--- src/rtl/fetch_align_if.sv ---
// Bus bundle for the fetch/realign unit.
//   redirect  : redirectEn/redirectPc from execute
//   mem req   : memReqValid/memReqAddr out, memReqReady in
//   mem rsp   : memRspValid/memRspData in
//   decode    : instrValid/instrData/instrPc/instrCompressed out, instrReady in
// modport master is the fetch unit side, modport slave is the core/memory side.
interface fetch_align_if;
  logic        redirectEn;
  logic [31:0] redirectPc;
  logic        memReqValid;
  logic [31:0] memReqAddr;
  logic        memReqReady;
  logic        memRspValid;
  logic [31:0] memRspData;
  logic        instrValid;
  logic [31:0] instrData;
  logic [31:0] instrPc;
  logic        instrCompressed;
  logic        instrReady;

  modport master (
    input  redirectEn, redirectPc, memReqReady, memRspValid, memRspData, instrReady,
    output memReqValid, memReqAddr, instrValid, instrData, instrPc, instrCompressed
  );

  modport slave (
    output redirectEn, redirectPc, memReqReady, memRspValid, memRspData, instrReady,
    input  memReqValid, memReqAddr, instrValid, instrData, instrPc, instrCompressed
  );
endinterface

--- src/rtl/fetch_align.sv ---
// Instruction fetch and realignment unit for an rv32imc core.
// Runs a private word-aligned fetch pointer, keeps at most one request
// outstanding, buffers returned words as halfwords and hands decode one
// instruction (16-bit compressed or 32-bit) per handshake with its PC.
// Ports:
//   clk  : core clock, all state on the rising edge
//   arst : asynchronous reset, active-high
//   bus  : fetch_align_if.master (redirect, memory request/response, decode)
module fetch_align #(
  parameter logic [31:0] RESET_PC = 32'h0000_0000
) (
  input  logic          clk,
  input  logic          arst,
  fetch_align_if.master bus
);

  typedef enum logic [1:0] {
    HOLD = 2'd0,
    REQ  = 2'd1,
    WAIT = 2'd2
  } state_t;

  state_t      state;
  logic        req_vld;
  logic [31:0] fetch_addr;
  logic [31:0] buf_pc;
  logic [1:0]  cnt;
  logic        drop_low;
  logic        discard;
  logic [15:0] hw_buf  [3];
  logic [15:0] buf_nxt [3];

  logic        is_comp;
  logic        instr_vld;
  logic        pop;
  logic        push;
  logic [1:0]  pop_n;
  logic [1:0]  push_n;
  logic [1:0]  rem;
  logic [1:0]  cnt_nxt;
  logic [15:0] push_h0;
  logic [15:0] push_h1;

  always_comb begin
    // Low two bits of the oldest halfword decide the instruction length.
    is_comp   = (hw_buf[0][1:0] != 2'b11);
    instr_vld = ((cnt != 2'd0) && is_comp) || (cnt >= 2'd2);
    // A handshake coinciding with a redirect is not a consumed instruction.
    pop       = instr_vld && bus.instrReady && !bus.redirectEn;
    pop_n     = pop ? (is_comp ? 2'd1 : 2'd2) : 2'd0;
    push      = (state == WAIT) && bus.memRspValid && !discard && !bus.redirectEn;
    push_n    = push ? (drop_low ? 2'd1 : 2'd2) : 2'd0;
    rem       = cnt - pop_n;
    cnt_nxt   = rem + push_n;
    // After a redirect to an odd halfword only the upper half is wanted.
    push_h0   = drop_low ? bus.memRspData[31:16] : bus.memRspData[15:0];
    push_h1   = bus.memRspData[31:16];

    buf_nxt[0] = hw_buf[0];
    buf_nxt[1] = hw_buf[1];
    buf_nxt[2] = hw_buf[2];
    case (pop_n)
      2'd1: begin
        buf_nxt[0] = hw_buf[1];
        buf_nxt[1] = hw_buf[2];
      end
      2'd2: begin
        buf_nxt[0] = hw_buf[2];
      end
      default: ;
    endcase

    // Pushed halfwords land right after whatever survives the pop.
    if (push) begin
      case (rem)
        2'd0: begin
          buf_nxt[0] = push_h0;
          if (push_n == 2'd2) buf_nxt[1] = push_h1;
        end
        2'd1: begin
          buf_nxt[1] = push_h0;
          if (push_n == 2'd2) buf_nxt[2] = push_h1;
        end
        2'd2: buf_nxt[2] = push_h0;
        default: ;
      endcase
    end
  end

  // Halfword storage carries no reset; cnt alone says what is meaningful.
  always_ff @(posedge clk) begin
    for (int i = 0; i < 3; i++) hw_buf[i] <= buf_nxt[i];
  end

  always_ff @(posedge clk or posedge arst) begin
    if (arst) begin
      state      <= HOLD;
      req_vld    <= 1'b0;
      cnt        <= 2'd0;
      discard    <= 1'b0;
      fetch_addr <= RESET_PC & ~32'h3;
      buf_pc     <= RESET_PC & ~32'h1;
      drop_low   <= RESET_PC[1];
    end else if (bus.redirectEn) begin
      cnt        <= 2'd0;
      buf_pc     <= bus.redirectPc & ~32'h1;
      fetch_addr <= bus.redirectPc & ~32'h3;
      drop_low   <= bus.redirectPc[1];
      case (state)
        HOLD: begin
          state   <= REQ;
          req_vld <= 1'b1;
        end
        REQ: begin
          // An address accepted this cycle belongs to the old stream.
          if (bus.memReqReady) begin
            state   <= WAIT;
            req_vld <= 1'b0;
            discard <= 1'b1;
          end
        end
        WAIT: begin
          if (bus.memRspValid) begin
            discard <= 1'b0;
            state   <= REQ;
            req_vld <= 1'b1;
          end else begin
            discard <= 1'b1;
          end
        end
        default: begin
          state   <= HOLD;
          req_vld <= 1'b0;
        end
      endcase
    end else begin
      cnt <= cnt_nxt;
      if (pop) buf_pc <= buf_pc + (is_comp ? 32'd2 : 32'd4);
      case (state)
        HOLD: begin
          if (cnt_nxt <= 2'd1) begin
            state   <= REQ;
            req_vld <= 1'b1;
          end
        end
        REQ: begin
          if (bus.memReqReady) begin
            fetch_addr <= fetch_addr + 32'd4;
            state      <= WAIT;
            req_vld    <= 1'b0;
          end
        end
        WAIT: begin
          if (bus.memRspValid) begin
            if (discard) begin
              discard <= 1'b0;
              state   <= REQ;
              req_vld <= 1'b1;
            end else begin
              drop_low <= 1'b0;
              // Only refetch when room for a full word is guaranteed.
              if (cnt_nxt <= 2'd1) begin
                state   <= REQ;
                req_vld <= 1'b1;
              end else begin
                state   <= HOLD;
              end
            end
          end
        end
        default: begin
          state   <= HOLD;
          req_vld <= 1'b0;
        end
      endcase
    end
  end

  assign bus.memReqValid     = req_vld;
  assign bus.memReqAddr      = fetch_addr;
  assign bus.instrValid      = instr_vld;
  assign bus.instrCompressed = (cnt != 2'd0) && is_comp;
  assign bus.instrData       = is_comp ? {16'h0000, hw_buf[0]} : {hw_buf[1], hw_buf[0]};
  assign bus.instrPc         = buf_pc;

  // Requests are issued with at most one halfword left, so a push never overflows.
  a_no_overflow: assert property (@(posedge clk) disable iff (arst)
    push |-> (({1'b0, rem} + {1'b0, push_n}) <= 3'd3));

endmodule

--- src/flat_wrapper.sv ---
// flat-port wrapper written by rule: the top's interface ports become plain ports
module fetch_align_flat 
#(
  parameter logic [31:0] RESET_PC = 32'h0000_0000
)
  (clk, arst, bus_redirectEn, bus_redirectPc, bus_memReqReady, bus_memRspValid, bus_memRspData, bus_instrReady, bus_memReqValid, bus_memReqAddr, bus_instrValid, bus_instrData, bus_instrPc, bus_instrCompressed);
  fetch_align_if bus_i ();
  input  logic clk;
  input  logic arst;
  input wire logic [$bits(bus_i.redirectEn)-1:0] bus_redirectEn;
  input wire logic [$bits(bus_i.redirectPc)-1:0] bus_redirectPc;
  input wire logic [$bits(bus_i.memReqReady)-1:0] bus_memReqReady;
  input wire logic [$bits(bus_i.memRspValid)-1:0] bus_memRspValid;
  input wire logic [$bits(bus_i.memRspData)-1:0] bus_memRspData;
  input wire logic [$bits(bus_i.instrReady)-1:0] bus_instrReady;
  output wire logic [$bits(bus_i.memReqValid)-1:0] bus_memReqValid;
  output wire logic [$bits(bus_i.memReqAddr)-1:0] bus_memReqAddr;
  output wire logic [$bits(bus_i.instrValid)-1:0] bus_instrValid;
  output wire logic [$bits(bus_i.instrData)-1:0] bus_instrData;
  output wire logic [$bits(bus_i.instrPc)-1:0] bus_instrPc;
  output wire logic [$bits(bus_i.instrCompressed)-1:0] bus_instrCompressed;
  assign bus_i.redirectEn = bus_redirectEn;
  assign bus_i.redirectPc = bus_redirectPc;
  assign bus_i.memReqReady = bus_memReqReady;
  assign bus_i.memRspValid = bus_memRspValid;
  assign bus_i.memRspData = bus_memRspData;
  assign bus_i.instrReady = bus_instrReady;
  assign bus_memReqValid = bus_i.memReqValid;
  assign bus_memReqAddr = bus_i.memReqAddr;
  assign bus_instrValid = bus_i.instrValid;
  assign bus_instrData = bus_i.instrData;
  assign bus_instrPc = bus_i.instrPc;
  assign bus_instrCompressed = bus_i.instrCompressed;
  fetch_align #(.RESET_PC(RESET_PC)) u_core (.clk(clk), .arst(arst), .bus(bus_i));
endmodule
--- config.mk ---
export PLATFORM = asap7
export DESIGN_NAME = fetch_align_flat
export DESIGN_NICKNAME = d
export VERILOG_FILES = /design/src/rtl/fetch_align_if.sv /design/src/rtl/fetch_align.sv /design/src/flat_wrapper.sv
export SDC_FILE = /design/constraint.sdc
export NUM_CORES = 1
export LEC_CHECK = 0
export BUFFER_PORTS_ARGS = -buffer_cell BUFx4_ASAP7_75t_R
export CORE_MARGIN = 2.5
export CORE_UTILIZATION = 35
export CORNER = TC
export DETAILED_ROUTE_END_ITERATION = 7
export PLACE_DENSITY = 0.58
export SKIP_LAST_GASP = 1
export SLEW_MARGIN = 20
export SYNTH_ARGS = -nofsm -noshare
export SYNTH_HDL_FRONTEND = slang
export SYNTH_SLANG_ARGS = --single-unit
--- constraint.sdc ---
# times in ps, capacitances in fF
create_clock -name clk -period 770 [get_ports clk]
set_input_delay 154 -clock clk [delete_from_list [all_inputs] [get_ports clk]]
set_output_delay 154 -clock clk [all_outputs]
set_load 0.5 [all_outputs]
# Yosys cells after proc, flatten, opt, wreduce, memory -nomap -nowiden
# Memories as Yosys holds them, arrays and structs flattened.
# Index checks and enable logic that the tools add are counted.
# classes
eq_ne	12
addsub	4
n_mux	48
n_reduce_logical	22
n_lt_le_gt_ge	2
# op_table
operator	count
32-bit 2-to-1 mux	6
16-bit one-hot mux with 2 select lines	3
16-bit 2-to-1 mux	5
48-bit 2-to-1 mux	1
32-bit by 3-bit adder with 32-bit output, second input constant	1
32-bit adder	1
2-bit 2-to-1 mux	11
1-bit 2-to-1 mux	16
2-bit nonzero test	7
2-bit one-hot mux with 3 select lines	2
2-bit equality test, second input constant	4
2-bit by 1-bit equality test with 1-bit output, second input constant	3
1-bit logical AND	6
2-bit != test, second input constant	3
1-bit one-hot mux with 3 select lines	2
2-bit zero test	2
2-bit AND reduction	2
4-bit AND reduction	1
3-bit 2-to-1 mux	1
3-bit by 2-bit != test with 1-bit output, second input constant	1
3-bit != test, second input constant	1
3-bit AND reduction	1
2-bit adder	1
2-bit >= comparator, second input constant	1
5 further kinds	6
# totals
word_cells	96
output_inout_bits	99
n_memories	1
register_bits	71
input_bits	70
ram_bits	48
# memory_table
name	words	width	rd	rd_ports_with_merged_regs	write_ports	line	rtl
u_core.hw_buf	3	16	3	0	3	fetch_align.sv:30	logic [15:0] hw_buf [3];

# Depth between registers and ports, before layout
# Gate-level depths: netlist of run 1.
# An unclocked memory read counts as a cell.
# logic_depth
word_depth	15
mapped_depth	9
depth_no_buf	6

# Worst setup path before layout of run 1
# OpenSTA, ideal clock, no wires.
# synth_path
path_kind	input-to-reg
start	in bus_instrReady
end	mem u_core.hw_buf[2][12], in the netlist u_core.hw_buf[0][44]
path_buffers	2
arrival_ps	399.5
slack_ps	352.5
required_time_ps	752.0
stages	8
setup_time_ps	18.0
path_cell_list	BUFx2 > INVx1 > OR5x1 > AO221x1 > AO21x1 > BUFx2 > NAND2x1 > OA21x2
# synth_rtl
element	line	rtl
from (decl)	flat_wrapper.sv:15	input wire logic [$bits(bus_i.instrReady)-1:0] bus_instrReady;
to (decl)	fetch_align.sv:30	

==> metrics.txt, run 1 <==
first-pass GRT wire length=4.79 mm; R2R Path End=u_core.hw_buf[0][37]; nets@finish=1165; Die Height=22.9 microns; Pins Over Slew Limit=0; diode count=0; Register Area=39.8 sq um; reg2reg path depth=7; sequential element share of the synthesized area=35.6%; largest net degree at the start of global routing=69; Core Area=313 sq um; worst slew pin tran=234 ps; number of placed I/O pins=169; H-tree levels=4; Synth top area share=23.1%; grt ovf=0; Crit. End Element=register; fin crit period=509 ps; fraction of synthesized cell area in xor and xnor cells=3.49%; Syn Area/Cell=0.122 sq um; Cell Pwr Density=5190 nW/um^2; ys flop type=DFFASRHQNx1; reg2reg start=u_core.cnt[1]; Max VDD drop=1.62 mV; first-pass detailed-route iteration total=4; Tcrit/Tclk final=66.1%; Clock Sinks=116; Clk pin slew, worst setup/hold paths=15 ps; cts bufs inserted=17; HP Start=u_core.bus.instrPc[11]; Critical path buffers and inverters=3; largest buffer count on any clock path=2; total detailed-routing wirelength=3.24 mm; Max Fanout on Critical Path=24; Worst Setup SP=bus_redirectEn; slew margin rel.=26.8%; Final ANT Viol Nets=0; pre-CTS setup slack=183 ps; Static Leakage=112 nW; Synth cell types=44; worst hold path type=reg -> reg; area of the multi-input gates=60.9 sq um; CTS root buffer=BUFx4; synthesized flop and latch total=116; DRT M2 WL=1.29 mm; Wirelength per Cell=2.61 microns; cts repair resizes=0; CTS tree=done; Initial Util=35.7%; M3 wire length=1.44 mm; die area=523 sq um; Crit path largest cell delay=87 ps; Setup Total Neg Slack=0 ps; gr usage total=7.32%; fmax=1.96 GHz; synthesized-area fraction occupied by adder cells=0%; final setup vio count=0; hold path depth=1; ys async rst share=58.6%; Cell Area, Synth=112 sq um; ratio of cells with drive above 1 in the final layout=34.7%; Final Wtd Congestion=0.560; Worst path slowest cell=AO21x1; Placement Rows=65; CP cell instances=BUFx4, INVx1, OA211x2, OR4x1, AO21x1, BUFx3, NAND2x1, OA21x2; simple-gate share of the synthesized area=25.6%; Post-route DRC=0; Final Hold Viols=0; CTS Hold Buffers Added=0; Synth area leader=DFFASRHQNx1; RSZ-0062 raised after global routing=false; largest family of logic cells by synthesized area=simple AND/OR/NAND/NOR gates; CP required=836 ps; maxcap violations=0; WS Path Type=in -> reg; DP Wirelength=2.34 mm; clk_skew=5.64 ps; Hold Path End=u_core.bus.instrPc[11]; Starting DRT DRC Count=227; Critical Path AT=575 ps; via-per-instance ratio=7.30; Critical Path Start Type=input pin; M4 wire length=406 microns; I/O Buffers=164; Reg2Reg Setup Slack=282 ps; post-synthesis cell count=914; vias in the first global route=7937; Worst Setup Slack, final=261 ps; die span in x=22.9 microns; compound-cell area share of the yosys netlist=25.5%; # fillers=1650; status=finished clean; vias post-DR=9040; synth warn=2; Syn-to-layout area delta=20.7%; crit-path leading delay family=compound AO/OA/AOI/OAI gates; setup bufs post-CTS=0; worst skew pair latency=85 ps; top area cells in the synthesized netlist=DFFASRHQNx1 (23%), DFFHQNx1 (13%), AO21x1 (9.5%)
-- cell families after synthesis --
logic type,count (synthesis)
other cells,2
buf+inv,189
flops,116
compound gates,271
simple gates,312
xor+xnor,24
-- worst register-to-register path, delay by kind of cell, from the launching register on --
| kind | cells | stage delay, ps |
|---|---|---|
| buffers and inverters | 2 | 116 |
| AOI/OAI and AO/OA | 2 | 110 |
| DFF | 1 | 133 |
| and+or+nand+nor | 3 | 115 |
-- cell usage after synthesis (all sizes together), types with 32 or more instances --
cell       count
AO21         122
BUF           78
OR4           32
DFFHQN        48
INV          111
NOR2          55
AND3          33
OR3           34
AND2          55
NAND2         59
OA21          51
DFFASRHQN     68
-- worst max-delay path by stage --
stage,slack [ps],end,cells after the start
after floorplan,353,u_core.hw_buf[0][44],8
after global placement,183,u_core.hw_buf[0][38],8
after detailed placement,183,u_core.hw_buf[0][37],8
after CTS,270,u_core.hw_buf[0][36],8
after global routing,255,u_core.hw_buf[0][37],8
final,261,u_core.hw_buf[0][37],8
-- layer usage --
metal / track usage [%] / vias up / part of all wire, %
M1: - / 3418 / -
M4: 4.60 / 98 / 13
M3: 13.3 / 540 / 44
M7: 0 / - / 0
M6: 0 / 0 / 0
M5: 1.80 / 0 / 3.1
M2: 16.2 / 4984 / 40
-- power breakdown --
group	total (mW)	switching [mW]	internal, mW
logic	0.257	0.105	0.152
clock network	0.197	0.0757	0.121
registers	0.246	0.0354	0.210
-- registers in the layout, summed over array words and instances (netlist names) --
name,flops
u_core.bus.instrPc,31
u_core.bus.memReqAddr,30
u_core.bus.memReqValid,1
u_core.cnt,2
u_core.discard,1
u_core.drop_low,1
u_core.hw_buf,48
u_core.state,2
-- final cells by class --
type,instances,area share [%]
multi-input cells,607,45.2
flip-flops and latches,116,29.5
repair buffers,171,12.9
inverters,111,3.61
clock buffers,29,3.51
well taps,130,2.81
tie cells,71,2.30
clock inverters,3,0.162
-- cells in the final DEF (no fill, tap or decap), drive strengths merged --
cell	count
OR5	15
BUF	200
OAI22	1
AO211	1
AND4	4
OR4	32
TIEHI	68
AO21	122
AND3	33
AND2	55
OR2	20
AND5	4
OA21	51
AO31	1
OA31	2
AO32	18
DFFASRHQN	68
OR3	34
NOR2	55
TIELO	3
OA211	22
AOI21	16
NOR3	1
AOI211	2
XNOR2	24
NAND2	59
OAI21	14
AO221	12
AO22	7
INV	114
AO222	1
OA22	1
DFFHQN	48
-- per-stage QoR --
stage / area, sq um / power (mW) / hold slack (ps) / cells / utilization [%]
3_5_place_dp: 130 / 0.510 / 66.2 / 1206 / 41.5
4_1_cts: 135 / 0.707 / 65.4 / 1238 / 43.1
3_3_place_gp: 130 / 0.510 / 65.7 / 1206 / 41.5
5_1_grt: 135 / 0.729 / 68.3 / 1238 / 43.1
6_report: 135 / 0.699 / 65.7 / 1238 / 43.1
2_1_floorplan: 115 / 0.412 / 62.4 / 983 / -
No activity file was read; power rests on OpenSTA's default activity.
==> run 2, diff against run 1 <==
- ABC_AREA: default -> 1
- PLACE_DENSITY: 0.58 -> 0.6
- clock period: 770 -> 445 ps (I/O delays scaled with it)
==> metrics.txt, run 2 <==
status=finished clean; Clk pin slew, worst setup/hold paths=15 ps (about the same); die span in x=23.9 microns (+4.7%); total power=1.27 mW (+82%); Critical Path AT=462 ps (-113 ps); worst slew pin tran=196 ps (-37.6 ps); cts bufs inserted=17 (unchanged); Top reg by flops=u_core.hw_buf; Core Util, Final=43.2% (+0.073 points); total detailed-routing wirelength=3.57 mm (+10%); Area after DPL=147 sq um (+13%); final setup vio count=0 (unchanged); worst skew pair latency=85 ps (about the same); Die Height=23.9 microns (+4.7%); grt ovf=0 (unchanged); worst hold slack=32.4 ps (-33.3 ps); first-pass detailed-route iteration total=4 (unchanged); Cell Area, Synth=126 sq um (+12%); ys async rst share=58.6% (unchanged); CTS Hold Buffers Added=0 (unchanged); CTS root buffer=BUFx4; design area=152 sq um (+13%); post-synthesis cell count=1048 (+15%); Max Fanout on Critical Path=25 (+4.2%); Final Wtd Congestion=0.573 (+2.3%); Final Hold Viols=0 (unchanged); Clock Sinks=116 (unchanged); Core Area=352 sq um (+13%); worst hold path type=in -> reg; diode count=0 (unchanged); setup bufs post-CTS=0 (unchanged); leading cell type in the layout, fill and taps excluded=BUFx4; CTS tree=done; count leader, synth=INVx1; Placement Rows=69 (+6.2%); ys flop type=DFFASRHQNx1; Post-route DRC=0 (unchanged); via-per-instance ratio=6.88 (-5.8%); Critical Path Start Type=register; Initial Util=35.7% (-0.041 points); maxcap violations=0 (unchanged); vias in the first global route=8894 (+12%); CP required=514 ps (-322 ps); Synth top area share=20.5% (-2.6 points); Pins Over Slew Limit=0 (unchanged); largest net degree at the start of global routing=42 (-39%); Worst Setup Slack, final=51.8 ps (-209 ps); synthesized flop and latch total=116 (unchanged); fmax=2.54 GHz; sequential element share of the synthesized area=31.7% (-3.9 points); I/O Buffers=164 (unchanged); clk_skew=5.50 ps (-0.142 ps); Crit. End Element=register; Static Leakage=127 nW (+13%); number of placed I/O pins=169 (unchanged); fin crit period=393 ps; pre-CTS setup slack=42.3 ps (-140 ps); ratio of cells with drive above 1 in the final layout=29.5% (-5.1 points); most frequent cells in the layout=BUFx4 (165), INVx1 (146), NOR2x1 (118), AO21x1 (109), OAI21x1 (99); Placed Instances=1380 (+14%); Synth cell types=35 (-20%); die area=573 sq um (+9.7%); Tcrit/Tclk final=88.4%; RSZ-0062 raised after global routing=false; Post-synth top cells=INVx1 (146), NOR2x1 (118), AO21x1 (109), OAI21x1 (99), NAND2x1 (95); slew margin rel.=38.6% (+12 points); Reg2Reg Setup Slack=52 ps (-230 ps); Setup Total Neg Slack=0 ps (unchanged); Max VDD drop=2.48 mV (+54%); Layout Cells excl Fill=1412 (+14%); synth warn=2 (unchanged); Starting DRT DRC Count=232 (+2.2%); Wirelength per Cell=2.53 microns (-3.2%); Syn Area/Cell=0.120 sq um (-1.9%); largest buffer count on any clock path=2 (unchanged); gr usage total=7.45% (+0.14 points); H-tree levels=4 (unchanged); Final ANT Viol Nets=0 (unchanged); top area cells in the synthesized netlist=DFFASRHQNx1 (21%), DFFHQNx1 (11%), OAI21x1 (9.2%); first-pass GRT wire length=5.24 mm (+9.4%); vias post-DR=9713 (+7.4%); nets@finish=1331 (+14%); Cell Pwr Density=8380 nW/um^2 (+62%); Syn-to-layout area delta=21.0%; Synth area leader=DFFASRHQNx1; number of flip-flops in the largest register=48 (unchanged); WS Path Type=reg -> reg; DP Wirelength=2.84 mm (+21%); cts repair resizes=0 (unchanged)
run 2: changes by cell type in the layout (fill, tap and decap cells not counted), moves of 22 or more:
cell     delta
OAI21x1    +85
NOR2x1     +64
INVx1      +36
NAND2x1    +36
NAND3x1    +23
OR4x1      -23
AOI21x1    +22
NAND2x2    +22
OR3x1      -22
run 2: layout make-up:
class                      count  area, sq um
clock inverter                 7        0.481
clock buffer                  25         4.71
sequential                   116         39.8
multi-input combinational    715         73.9
tap                          138         4.02
inverter                     151         6.77
fill                        1923          200
timing repair buffer         189         19.2
tie                           71         3.11
run 2: path summary, 6_finish.rpt:
path                                 startpoint  depth (start not counted)                  endpoint
max                             u_core.state[1]                         11      u_core.hw_buf[0][24]
min                           bus_redirectPc[6]                          2  u_core.bus.memReqAddr[6]
max reg2reg                     u_core.state[1]                         11      u_core.hw_buf[0][24]
min reg2reg                u_core.hw_buf[0][24]                          2      u_core.hw_buf[0][24]
max in group asynchronous                  arst                          3    u_core.bus.instrPc[26]
min in group asynchronous                  arst                          2    u_core.bus.memReqValid
run 2: report_power, final:
part / internal [mW] / total, mW / switching [mW]
Sequential: 0.382 / 0.442 / 0.0596
Clock: 0.218 / 0.356 / 0.138
Combinational: 0.240 / 0.476 / 0.236
Total: 0.840 / 1.27 / 0.434
run 2: logic make-up (layout without fill, tap and decap cells):
family                    after synthesis  after routing  synth area share [%]
buffers and inverters                 215            372                  9.39
AOI/OAI and AO/OA                     318            318                  27.2
DFF                                   116            116                  31.7
other                                   2             71                0.0697
and+or+nand+nor                       376            376                  29.0
xor gates and xnor gates               21             21                  2.68
run 2: per-layer routing:
metal,wire length [microns],share of wire [%],vias to the layer above,track usage (%)
M6,0,0,0,0
M2,1300,36,5348,15.5
M1,-,-,3742,-
M7,0,0,-,0
M5,81,2.3,0,1.39
M4,459,13,83,4.12
M3,1730,49,540,15.2
run 2: worst max-delay path, cell delays in order, from the launching register on:
cell         delay [ps]
DFFASRHQNx1          77
INVx1                23
AND3x1               36
NAND2x1              16
NOR2x1               22
BUFx3                32
NAND2x1              14
BUFx3                46
INVx1                48
AND3x1               37
OAI21x1              13
OAI21x1              10
==> run 3, diff against run 2 <==
- PLACE_DENSITY: 0.6 -> 0.58
- clock period: 445 -> 440 ps (I/O delays scaled with it)
==> metrics.txt, run 3 (synthesis gave the netlist of run 2 again) <==
Clock Sinks=116 (unchanged); crit-path leading delay family=simple AND/OR/NAND/NOR gates; sequential power share=35.0% (+0.3 points); number of placed I/O pins=169 (unchanged); CTS Hold Buffers Added=0 (unchanged); CTS tree=done; cts repair resizes=0 (unchanged); fin crit period=391 ps (-2.17 ps); reg2reg start=u_core.state[1]; Initial Util=35.7% (unchanged); first-pass GRT wire length=5.27 mm (+0.57%); Reg2Reg Setup Slack=49 ps (-3 ps); Cell Pwr Density=8400 nW/um^2 (+0.18%); final setup vio count=0 (unchanged); Tcrit/Tclk final=88.9% (+0.51 points); total detailed-routing wirelength=3.59 mm (+0.62%); gr usage total=7.55% (+0.093 points); busiest grt layer=M3; Clk network pwr share=27.2% (-0.8 points); via-per-instance ratio=6.76 (-1.7%); global-route M2 utilization=15.3% (-0.25 points); Critical Path Start Type=register; Final Wtd Congestion=0.579 (+1.1%); M3 GRT Util=15.8% (+0.53 points); total power=1.27 mW (about the same); CTS root buffer=BUFx4; Clk pin slew, worst setup/hold paths=16 ps (about the same); Placement Rows=69 (unchanged); NetSw=0.447 mW (+3.1%); die span in x=23.9 microns (unchanged); setup bufs post-CTS=0 (unchanged); Critical path buffers and inverters=3 (-1); Die Height=23.9 microns (unchanged); Gate power share=37.8% (+0.4 points); hold path depth=2 (unchanged); Max VDD drop=2.63 mV (+5.8%); Hold Path End=u_core.bus.memReqAddr[6]; diode count=0 (unchanged); Internal=0.827 mW (-1.6%); Syn-to-layout area delta=20.8%; CP required=510 ps (-3 ps); die area=573 sq um (unchanged); I/O Buffers=164 (unchanged); most frequent cells in the layout=BUFx4 (165), INVx1 (145), NOR2x1 (118), AO21x1 (109), OAI21x1 (99); worst skew pair latency=87 ps (+2 ps); clk_skew=5.80 ps (+0.301 ps); RSZ-0062 raised after global routing=false; sw frac=35.1% (+1.1 points); largest net degree at the start of global routing=40 (-4.8%); fmax=2.56 GHz (+0.56%); HP Start=bus_redirectPc[6]; Worst Setup SP=u_core.state[1]; worst slew pin tran=203 ps (+6.24 ps); Max Fanout on Critical Path=25 (unchanged); ratio of cells with drive above 1 in the final layout=29.6% (+0.078 points); Worst path slowest cell=DFFASRHQNx1; Post-route DRC=0 (unchanged); first-pass detailed-route iteration total=4 (unchanged); DP Wirelength=2.84 mm (about the same); Final ANT Viol Nets=0 (unchanged); GR Util M4=3.92% (-0.20 points); reg2reg path depth=10 (-1); Final Hold Viols=0 (unchanged); H-tree levels=4 (unchanged); number of flip-flops in the largest register=48 (unchanged); Top reg by flops=u_core.hw_buf; Core Area=352 sq um (unchanged); leading cell type in the layout, fill and taps excluded=BUFx4; Critical Path AT=461 ps (about the same); Starting DRT DRC Count=181 (-22%); Pins Over Slew Limit=0 (unchanged); maxcap violations=0 (unchanged); WS Path Type=reg -> reg; status=finished clean; nets@finish=1331 (unchanged); vias post-DR=9551 (-1.7%); # fillers=1897 (-1.4%); Crit path largest cell delay=76 ps (about the same); slew margin rel.=36.6% (-1.9 points); Crit. End Element=register; vias in the first global route=8878 (-0.18%); CP cell instances=INVx1, AND3x1, NAND2x1, NOR2x1, NAND2x1, BUFx3, INVx1, AND3x1, OAI21x1, OAI21x1; grt ovf=0 (unchanged); worst hold path type=in -> reg; R2R Path End=u_core.hw_buf[0][20]; cts bufs inserted=17 (unchanged); Wirelength per Cell=2.55 microns (+0.62%); largest buffer count on any clock path=2 (unchanged); Setup Total Neg Slack=0 ps (unchanged); Static Leakage=126 nW (-0.54%)
-- run 3: changes by cell type in the layout (fill, tap and decap cells not counted), sizes merged --
cell / delta
BUF: -4
INV: +4
-- run 3: how the worst max path moves through the flow --
| stage | endpoint | slack, ps | depth (start not counted) |
|---|---|---|---|
| after global placement | u_core.hw_buf[0][20] | 36 | 10 |
| after floorplan | u_core.hw_buf[0][37] | 85 | 13 |
| after detailed placement | u_core.hw_buf[0][20] | 35 | 10 |
| after CTS | u_core.hw_buf[0][20] | 47 | 10 |
| after global routing | u_core.hw_buf[0][20] | 31 | 10 |
| final | u_core.hw_buf[0][20] | 49 | 10 |
-- run 3: layer usage --
| layer | wire (microns) | part of all wire [%] |
|---|---|---|
| M7 | 0 | 0 |
| M4 | 421 | 12 |
| M2 | 1300 | 36 |
| M3 | 1760 | 49 |
| M5 | 112 | 3.1 |
| M6 | 0 | 0 |
-- run 3: metrics by stage --
stage               hold WS, ps  area (sq um)  setup slack, ps  cells  util (%)
floorplan                  66.2           129             85.2   1117         -
global placement           68.6           147             36.0   1380      41.7
detailed placement         68.6           147             34.6   1380      41.7
CTS                        28.4           152             47.3   1412      43.1
global route               25.0           152             30.6   1412      43.1
finish                     31.6           152             49.0   1412      43.1
-- run 3: worst reg2reg max path: cells and delay by family, from the launching register on --
kind	cells	stage delay (ps)
DFF	1	76
and+or+nand+nor	5	155
buffers and inverters	3	120
AOI/OAI and AO/OA	2	23
-- run 3: cell type report --
type	count	area, sq um	share of cell area (%)
Sequential cell	116	39.8	26.2
Clock buffer	21	4.02	2.65
Multi-Input combinational cell	715	73.9	48.7
Tap cell	138	4.02	2.65
Inverter	151	6.77	4.46
Clock inverter	11	0.904	0.596
Tie cell	71	3.11	2.05
Timing Repair Buffer	189	19.2	12.6
-- run 3: power by group through the flow --
stage,clock (mW),sequential (mW),combinational [mW]
after floorplan,0,0.442,0.366
after global placement,0,0.453,0.486
after detailed placement,0,0.454,0.488
after CTS,0.350,0.446,0.490
after global routing,0.362,0.450,0.513
final,0.347,0.446,0.481
